## src/rtl/hazard_unit.sv

```systemverilog
// Decode-stage hazard and forwarding controller: shift-register scoreboard of
// in-flight writers, per-operand forward select, load-use stall and redirect kill.
module hazard_unit #(
   parameter int unsigned ADDR_W      = 5,
   parameter int unsigned DEPTH       = 2,
   parameter int unsigned LOAD_LAT    = 1,
   parameter int unsigned KILL_CYCLES = 1,
   localparam int unsigned SEL_W      = $clog2(DEPTH + 1)
) (
   input  logic              clk,
   input  logic              reset,
   input  logic              id_valid,
   input  logic [ADDR_W-1:0] id_rs1,
   input  logic [ADDR_W-1:0] id_rs2,
   input  logic              id_rs1_used,
   input  logic              id_rs2_used,
   input  logic [ADDR_W-1:0] id_rd,
   input  logic              id_we,
   input  logic              id_is_load,
   input  logic              redirect,
   output logic              stall,
   output logic              kill,
   output logic [SEL_W-1:0]  fwd_a,
   output logic [SEL_W-1:0]  fwd_b,
   output logic [SEL_W-1:0]  inflight
);

   localparam int unsigned CNT_W = (KILL_CYCLES > 1) ? $clog2(KILL_CYCLES) : 1;

   // Entry index i holds pipeline stage i+1
   logic [DEPTH-1:0]  sb_valid, sb_valid_nxt;
   logic [DEPTH-1:0]  sb_load, sb_load_nxt;
   logic [ADDR_W-1:0] sb_rd [DEPTH];
   logic [ADDR_W-1:0] sb_rd_nxt [DEPTH];
   logic [CNT_W-1:0]  kill_cnt, kill_cnt_nxt;
   logic [SEL_W-1:0]  inflight_nxt;

   logic              hit_a, hit_b, load_a, load_b;
   logic [SEL_W-1:0]  idx_a, idx_b;
   logic              load_use, insert;

   // Youngest matching producer per operand: scan oldest first, younger overwrites
   always_comb begin
      hit_a  = 1'b0;
      hit_b  = 1'b0;
      load_a = 1'b0;
      load_b = 1'b0;
      idx_a  = '0;
      idx_b  = '0;
      for (int i = int'(DEPTH) - 1; i >= 0; i--) begin
         if (id_rs1_used && (id_rs1 != '0) && sb_valid[i] && (sb_rd[i] == id_rs1)) begin
            hit_a  = 1'b1;
            idx_a  = SEL_W'(i + 1);
            load_a = sb_load[i];
         end
         if (id_rs2_used && (id_rs2 != '0) && sb_valid[i] && (sb_rd[i] == id_rs2)) begin
            hit_b  = 1'b1;
            idx_b  = SEL_W'(i + 1);
            load_b = sb_load[i];
         end
      end
   end

   // Stall/kill/forward decisions; kill overrides a load-use stall
   always_comb begin
      load_use = id_valid &&
                 ((hit_a && load_a && (idx_a <= SEL_W'(LOAD_LAT))) ||
                  (hit_b && load_b && (idx_b <= SEL_W'(LOAD_LAT))));
      kill     = redirect || (kill_cnt != '0);
      stall    = load_use && !kill;
      fwd_a    = (id_valid && !load_use) ? idx_a : '0;
      fwd_b    = (id_valid && !load_use) ? idx_b : '0;
      insert   = id_valid && id_we && (id_rd != '0) && !stall && !kill;
   end

   // Scoreboard shift, occupancy and kill countdown
   always_comb begin
      sb_valid_nxt    = '0;
      sb_load_nxt     = '0;
      sb_rd_nxt[0]    = id_rd;
      sb_valid_nxt[0] = insert;
      sb_load_nxt[0]  = insert && id_is_load;
      for (int i = 1; i < int'(DEPTH); i++) begin
         sb_valid_nxt[i] = sb_valid[i-1];
         sb_load_nxt[i]  = sb_load[i-1];
         sb_rd_nxt[i]    = sb_rd[i-1];
      end
      inflight_nxt = '0;
      for (int i = 0; i < int'(DEPTH); i++) begin
         inflight_nxt = inflight_nxt + SEL_W'(sb_valid_nxt[i]);
      end
      kill_cnt_nxt = kill_cnt;
      if (redirect) begin
         kill_cnt_nxt = CNT_W'(KILL_CYCLES - 1);
      end else if (kill_cnt != '0) begin
         kill_cnt_nxt = kill_cnt - CNT_W'(1);
      end
   end

   always_ff @(posedge clk) begin
      if (reset) begin
         sb_valid <= '0;
         sb_load  <= '0;
         kill_cnt <= '0;
         inflight <= '0;
         for (int i = 0; i < int'(DEPTH); i++) begin
            sb_rd[i] <= '0;
         end
      end else begin
         sb_valid <= sb_valid_nxt;
         sb_load  <= sb_load_nxt;
         kill_cnt <= kill_cnt_nxt;
         inflight <= inflight_nxt;
         for (int i = 0; i < int'(DEPTH); i++) begin
            sb_rd[i] <= sb_rd_nxt[i];
         end
      end
   end

endmodule

```

## config.mk

```make
export PLATFORM = ihp-sg13g2
export DESIGN_NAME = hazard_unit
export DESIGN_NICKNAME = d
export VERILOG_FILES = /design/src/rtl/hazard_unit.sv
export SDC_FILE = /design/constraint.sdc
export NUM_CORES = 1
export LEC_CHECK = 0
export ABC_AREA = 0
export CORE_AREA = 35 35 98 101
export DETAILED_ROUTE_END_ITERATION = 10
export DIE_AREA = 0 0 133 136
export DONT_BUFFER_PORTS = 1
export SYNTH_ARGS = -nofsm -noshare
export SYNTH_HDL_FRONTEND = slang
export SYNTH_SLANG_ARGS = --single-unit
```

## constraint.sdc

```tcl
create_clock -name clk -period 1 [get_ports clk]
set_input_delay 0 -clock clk [delete_from_list [all_inputs] [get_ports clk]]
set_output_delay 0 -clock clk [all_outputs]
set_load 0.01 [all_outputs]
```

# After elaboration in Yosys (flattened, before gate mapping)
# Memory sizes are Yosys's and may differ from the RTL's.
# Cells that the tools add are included.
# W data, S select, Z words.
# totals
ff_bits,7
ram_bits,10
inputBits,23
output_inout_bits,8
memories,1
# classes
add_sub_neg,2
order_cmp,2
eq_ne,4
mux,19
bitwise,3
n_reduce_logical,31
# mem_list
name,words,width,read_ports,rd_ports_with_merged_regs,wr,line_no,rtl
sb_rd,2,5,2,0,2,33,logic [ADDR_W-1:0] sb_rd [DEPTH];
# ops
op,n
$logic_and A1 B1 Y1,22
$eq A5 B5 Y1,4
$reduce_bool A5 Y1,3
$mux W2,6
$mux W1,11
$mux W5,2
$le A2 B1 Y1 const B,2
$logic_not A1 Y1,3
$reduce_or A3 Y1,1
$add A1 B1 Y2,1
$logic_or A1 B1 Y1,2
$or A1 B1 Y1,2
$not A1 Y1,1
$sub A1 B1 Y1 const B,1

# Logic depth before layout (Yosys ltp)
# Gate-level depths: netlist (run 1).
# logic_depth
ltp_word,15
ltp_mapped,5

# Worst setup path before layout (run 1)
# Ideal clock, no wire load.
# synth_timing
kind,reg2reg
from,memory sb_rd[0][0]
to,register inflight[0]
setup_time_ns,0.122
arrival_ns,0.716
t_required_ns,0.878
setup_slack_ns,0.161
stages_incl_launch_ff,6
n_path_buf,0
period_less_slack_ns,0.839
cell_sequence,dfrbpq_1 > xor2_1 > nor4_2 > a22oi_1 > nand2b_1 > a21oi_1
# synth_rtl
element,line_no,rtl
"start, declared",33,
"end signal, assigned",113,inflight <= inflight_nxt;
"end, declared",25,output logic [SEL_W-1:0] inflight

==> metrics, run 1 <==
sequential area share after synthesis 0.4747; Nets 158; area delta synth->final 23.41%; Worst EP required 1000 ps; Startpoint Class register; VDD IR max 3601 uV; Clk pin slew, worst setup/hold paths 50 ps; RSZ-0062 raised after global routing true; # rows 16; Setup-failing EPs final 7; core region area 3803 um^2; initial antenna violation count 0; Mapped Cells 98; largest net degree at the start of global routing 16; critical path endpoint category output port; n_taps 0; Cell Area, Synth 1651 um^2; HPWL after DPL 2981 um; DIE AREA 18090 um^2; Setup Skew 6.227 ps; Crit path max-delay family compound AO/OA/AOI/OAI gates; IO Port Bufs 0; Final Power 1.242 mW; final hold vios 0; Slowest cell on crit path dfrbpq_2; number of synthesis warnings 1; max-fanout violation count 0; CTS H-tree lvls 2; Relative slew margins 0.9280; initial DRC count 22; register bit total from synthesis 16; Pwr Density 609.4 nW/um^2; Root Buffer buf_2; failing checks setup timing; clock sinks 16; status finished with violations; clock buffer depth 2; Final WS setup -52.19 ps; IO Pins 31; post-route cell area 2038 um^2; Hold WS 23.35 ps; WL/cell 27.88 um; drt drc 0; crit path cell chain or2_1, a221oi_1, buf_1, nand2_1, inv_1, a21oi_2; global route overflow 0; critical path type register to output port; leak pwr 119.2 nW; CTS tree done; Arr. time, crit path 1050 ps; Max Transition Viols Final 0; first-pass GRT wire length 5176 um; Least-Margin Pin Slew 180.6 ps; fillers 215; min Tclk post-route 1052 ps; Die Y 136 um; vias in the first global route 751; Achievable Freq 950.4 MHz; Via density 5.474; Min-Delay Path Class input port to register; GP Congestion 0.5161; crit-path max FO 4; Num CTS Buffers 5; vias 728; Pre-antenna DRT Iters 4; worst skew pair latency 180 ps; Area after DPL 1760 um^2; Period Utilization, post-route 1.052; sum of buffers and inverters on the critical path 2; max cap viols 0; Initial Util 0.4342; Syn Area/Cell 16.85 um^2; die width 133 um; routed wire length 3708 um; ANT nets after route 0; Worst path max stage delay 200 ps; r2r setup slk -20 ps; # diodes 0; total negative setup slack -202.8 ps; total track usage 0.02701; library cells used by synthesis 22; share of cells above drive strength 1 0.2180
[worst register-to-register path, stage by stage (launching register included)]
cell and delay (ps):
dfrbpq_2 210, nand2_1 90, nor4_2 180, a22oi_1 130, nor2_2 80, buf_1 80, buf_2 90, nor4_1 40
[repair_timing]
item | in CTS | in global routing
hold endpoints to repair | 15 | 0
gates resized for setup | 12 | 8
pin swaps | 14 | 16
setup endpoints to repair | 3 | 9
hold buffers | 7 | 0
gates cloned | 0 | 0
setup buffers | 7 | 4
[logic make-up (layout without fill, tap and decap cells)]
logic type,count (synthesis),after routing,share of synthesized area
other,2,17,0.008791
flip-flops,16,16,0.4747
XOR/XNOR,18,18,0.1582
AO/OA/AOI/OAI,7,7,0.04833
buffers and inverters,9,29,0.03077
AND/OR/NAND/NOR,46,46,0.2791
[cells in the mapped netlist]
library cell / count / area share
nor4_2: 4 / 0.053
nor4_1: 3 / 0.020
nand2_1: 10 / 0.044
dfrbpq_1: 16 / 0.47
a221oi_1: 2 / 0.018
nor2_1: 5 / 0.022
tielo: 1 / 0.0044
or2_1: 2 / 0.011
xor2_1: 10 / 0.088
nor2_2: 1 / 0.0066
nand4_1: 5 / 0.033
nor3_1: 3 / 0.016
a22oi_1: 1 / 0.0066
nand2b_1: 2 / 0.011
nor2b_1: 10 / 0.055
a21oi_1: 3 / 0.016
xnor2_1: 8 / 0.070
tiehi: 1 / 0.0044
buf_1: 1 / 0.0044
and3_1: 1 / 0.0077
a21o_1: 1 / 0.0077
inv_1: 8 / 0.026
[area by class of cell]
type	count	area, um^2	share of cell area
clock buffer	5	45.36	0.02226
multi-input combinational	71	841.9	0.4132
inverter	8	43.55	0.02137
timing repair buffer	16	181.4	0.08905
tie	17	123.4	0.06055
sequential	16	802.0	0.3936
[layer usage]
| layer | wire length [um] | global-route usage | vias up |
|---|---|---|---|
| Metal2 | 1862 | 0.06288 | 322 |
| Metal4 | 55 | 0.0007606 | 0 |
| Metal3 | 1791 | 0.04632 | 14 |
| Metal1 | - | - | 392 |
| Metal5 | 0 | 0 | - |
[stage by stage]
step,cells,worst slack (ps),util
6_report,133,-52.19,0.5358
5_1_grt,133,-129.6,0.5358
4_1_cts,131,-63.39,0.5239
3_5_place_dp,113,65.52,0.4628
3_3_place_gp,113,84.17,0.4628
2_1_floorplan,113,161.0,-
[cells in the final DEF, fill, tap and decap left out, types with 5 or more instances in the layout]
cell type / Yosys / final
tiehi: 1 / 16
xor2_1: 10 / 10
nor2b_1: 10 / 10
dfrbpq_2: 0 / 10
nand2_1: 10 / 9
inv_1: 8 / 8
xnor2_1: 8 / 8
buf_1: 1 / 8
dlygate4sd3_1: 0 / 7
buf_2: 0 / 6
dfrbpq_1: 16 / 6
nor4_2: 4 / 5
nand4_1: 5 / 5
[state kept, by name, indices dropped and copies added, names as in the netlist]
| register | cells |
|---|---|
| inflight | 2 |
| sb_valid | 2 |
| sb_load | 1 |
| kill_cnt | 1 |
| sb_rd | 10 |
[final timing paths]
path	depth (start not counted)	start	endpoint
min	3	id_valid	inflight[0]
max reg2reg	7	sb_valid[0]	sb_load[0]
max	6	sb_rd[0][3]	fwd_a[1]
min reg2reg	1	sb_rd[0][4]	sb_rd[0][9]
[power by group]
group | total (mW) | switching, mW | internal (mW)
combinational | 0.0994 | 0.0422 | 0.0572
clock | 0.240 | 0.141 | 0.0989
sequential | 0.902 | 0.0118 | 0.890
No activity file was read; power rests on OpenSTA's default activity.
==> run 2: changes to the inputs <==
- ABC_AREA: 0 -> 1
==> run 2 against run 1 <==
  * The run still ends with setup timing unresolved
  * Core utilization up 2.7 points
  * Cell count grew 15%
  * Count of clock-buffer cells in the layout did not move
  * Clock skew up 1.1 ps
  * Critical path depth grew 2
  * Non-clock buffer count up 5
  * Clock power decreased by 2%
  * Hold slack got worse by 1.5 ps
  * Total power up 0.87%
  * Critical path type unchanged
  * Largest power group unchanged
==> metrics, run 2 <==
Die Y 136 um (unchanged); routed wire length 3857 um (was 3708 um); critical path endpoint category output port (unchanged); vias in the first global route 781 (was 751); Worst EP required 1000 ps (about the same); most frequent cells in the layout tiehi, xnor2_1, dfrbpq_1 (was tiehi, xor2_1, nor2b_1, dfrbpq_2, nand2_1); first-pass GRT wire length 5572 um (was 5176 um); Top Registers sb_rd: 10 flops, inflight: 2 flops, sb_valid: 2 flops (unchanged); Sequential Power Share 0.718 (was 0.727); RSZ-0062 raised after global routing true (unchanged); clock share of power 0.189 (was 0.193); GP Congestion 0.4993 (was 0.5161); ANT nets after route 0 (unchanged); vias 791 (was 728); Root Buffer buf_2 (unchanged); Worst path max stage delay 210 ps (was 200 ps); Least-Margin Pin Slew 158.4 ps (was 180.6 ps); worst flop-to-flop path startpoint sb_rd[0][1] (was sb_valid[0]); IO Pins 31 (unchanged); post-synth top area share 0.4610 (was 0.4747); Sw Pwr 0.2014 mW (was 0.1951 mW); register bit total from synthesis 16 (unchanged); WL/cell 25.21 um (was 27.88 um); largest reg by FF count sb_rd (unchanged); Period Utilization, post-route 1.083 (was 1.052); fillers 219 (was 215); max cap viols 0 (unchanged); IO Port Bufs 0 (unchanged); ranking of synthesized cells by area dfrbpq_1, xnor2_1, nand2_1 (was dfrbpq_1, xor2_1, xnor2_1); # rows 16 (unchanged); # diodes 0 (unchanged); Sw Ratio 0.1608 (was 0.1571); Achievable Freq 923.8 MHz (was 950.4 MHz); largest family of logic cells by synthesized area simple AND/OR/NAND/NOR gates (unchanged); Setup-failing EPs final 6 (was 7); pre-CTS WS -47.13 ps (was 65.52 ps); Arr. time, crit path 1080 ps (was 1050 ps); most common flop cell mapped by yosys dfrbpq_1 (unchanged); Min-Delay Path Class input port to register (unchanged); HPWL after DPL 3231 um (was 2981 um); n_taps 0 (unchanged); min Tclk post-route 1083 ps (was 1052 ps); failing checks setup timing (unchanged); Relative slew margins 0.9368 (was 0.9280); worst reg2reg path endpoint inflight[0] (was sb_load[0]); critical path type register to output port (unchanged); xor and xnor area share after synthesis 0.1281 (was 0.1582); initial antenna violation count 0 (unchanged); Pwr Density 585.0 nW/um^2 (was 609.4 nW/um^2); HP Start id_we (was id_valid); area delta synth->final 25.93% (was 23.41%); CTS H-tree lvls 2 (unchanged); CTS tree done (unchanged); status finished with violations (unchanged); leak pwr 113.0 nW (was 119.2 nW); Hold Path Sink inflight[1] (was inflight[0]); r2r setup slk -50 ps (was -20 ps); core region area 3803 um^2 (unchanged); crit-path max FO 4 (unchanged); Yosys top cell by area dfrbpq_1 (unchanged); Clk pin slew, worst setup/hold paths 50 ps (about the same); clock sinks 16 (unchanged); sequential area share after synthesis 0.4610 (was 0.4747); number of synthesis warnings 1 (unchanged); Slowest cell on crit path dfrbpq_2 (unchanged); Startpoint Class register (unchanged); sum of buffers and inverters on the critical path 1 (was 2); internal power 1.051 mW (was 1.047 mW); Worst Hold Path Cells 4 (was 3); die width 133 um (unchanged); Syn Area/Cell 15.05 um^2 (was 16.85 um^2); Mapped Cells 113 (was 98); largest net degree at the start of global routing 15 (was 16); drt drc 0 (unchanged); clock buffer depth 2 (unchanged); DIE AREA 18090 um^2 (unchanged); crit path cell chain xor2_1, nor3_2, nand2_2, nand2_2, nand2_2, nand2_2, nor4_1, buf_2 (was or2_1, a221oi_1, buf_1, nand2_1, inv_1, a21oi_2); placed cells 131 (was 113); share of cells above drive strength 1 0.2549 (was 0.2180); most instantiated cells after synthesis dfrbpq_1, inv_1, xnor2_1 (was dfrbpq_1, nand2_1, nor2b_1, xor2_1); cell with the most instances after synthesis dfrbpq_1 (unchanged); max-fanout violation count 0 (unchanged); Layout Cells excl Fill 153 (was 133); global route overflow 0 (unchanged); mux share of post-synthesis cell area 0 (unchanged); Worst path most repeated cell nand2_2; Comb power frac 0.093 (was 0.080); VDD IR max 9301 uV (was 3601 uV); Initial Util 0.4470 (was 0.4342); Setup Skew 7.333 ps (was 6.227 ps); initial DRC count 12 (was 22); Max Transition Viols Final 0 (unchanged); Final WS setup -82.51 ps (was -52.19 ps); number of cells on the critical path 8 (was 6); post-synthesis compound-gate area fraction 0.02134 (was 0.04833); total track usage 0.02994 (was 0.02701); Largest register FFs 10 (unchanged); Simple-Gate Fraction of Synth Area 0.3287 (was 0.2791); Cell Area, Synth 1700 um^2 (was 1651 um^2); FF-to-FF path depth 10 (was 7); final hold vios 0 (unchanged); Pre-antenna DRT Iters 4 (unchanged); Crit path max-delay family simple AND/OR/NAND/NOR gates (was compound AO/OA/AOI/OAI gates); Nets 178 (was 158); worst skew pair latency 190 ps (was 180 ps); library cells used by synthesis 24 (was 22); Via density 5.170 (was 5.474); Num CTS Buffers 5 (unchanged); commonest non-fill, non-tap cell in the layout tiehi (unchanged)
-- run 2: changes by cell type after synthesis, moves of 4 or more --
cell / before / now
nand2_2: 0 / 4
nor2_1: 5 / 11
xnor2_1: 8 / 13
nor4_2: 4 / 0
inv_1: 8 / 13
nor2_2: 1 / 5
xor2_1: 10 / 2
nand3_1: 0 / 5
-- run 2: worst max-delay path by stage --
stage / from / to / slack, ps
final: sb_rd[0][2] / fwd_a[1] / -80
after global routing: sb_rd[0][0] / fwd_a[1] / -170
after CTS: sb_valid[0] / fwd_b[1] / -100
after detailed placement: sb_valid[0] / inflight[0] / -50
after global placement: sb_rd[0][0] / inflight[0] / 10
after floorplan: sb_rd[0][0] / inflight[0] / 110
-- run 2: timing repair --
| action | 4_1_cts | 5_1_grt |
|---|---|---|
| setup endpoints to repair | 7 | 8 |
| pin swaps | 6 | 8 |
| hold endpoints to repair | 15 | 0 |
| setup buffers | 5 | 2 |
| hold buffers | 8 | 0 |
| resized for setup | 18 | 4 |
-- run 2: layer usage --
| layer | wire length [um] | up-vias | global-route usage |
|---|---|---|---|
| Metal1 | - | 432 | - |
| Metal2 | 2011 | 335 | 0.07454 |
| Metal3 | 1726 | 20 | 0.04827 |
| Metal4 | 85 | 4 | 0 |
| Metal5 | 33 | - | 0 |
-- run 2: layout make-up --
class                           instances  area (um^2)  share of cell area
Multi-Input combinational cell         80        858.2              0.4008
Timing Repair Buffer                   21        234.1              0.1093
Inverter                               14        87.09             0.04068
Sequential cell                        16        792.9              0.3703
Clock buffer                            5        45.36             0.02119
Tie cell                               17        123.4             0.05763
-- run 2: stage by stage --
stage,hold WS [ps],power (mW),util,TNS [ps],cell area [um^2]
detailed placement,66.02,0.9901,0.4814,-72.21,1831
global route,18.32,1.295,0.5630,-1117,2141
CTS,16.71,1.256,0.5525,-496.0,2101
floorplan,55.85,0.9771,-,0,1809
finish,21.89,1.253,0.5630,-307.7,2141
global placement,67.15,0.9874,0.4814,0,1831
-- run 2: power by group through the flow --
stage          sequential, mW  clock [mW]  combinational [mW]
2_1_floorplan           0.903           0              0.0737
3_3_place_gp            0.906           0              0.0815
3_5_place_dp            0.906           0              0.0839
4_1_cts                 0.899       0.243               0.113
5_1_grt                 0.900       0.266               0.128
6_report                0.899       0.236               0.117
-- run 2: tightest hold or removal path, delay by kind of cell --
family | cells | cell delay (ps)
buf+inv | 1 | 20
simple gates | 3 | 150
-- run 2: kinds of logic after synthesis --
kind of cell,count (synthesis)
other,2
AO/OA/AOI/OAI,4
XOR/XNOR,15
AND/OR/NAND/NOR,61
flip-flops,16
buffers and inverters,15
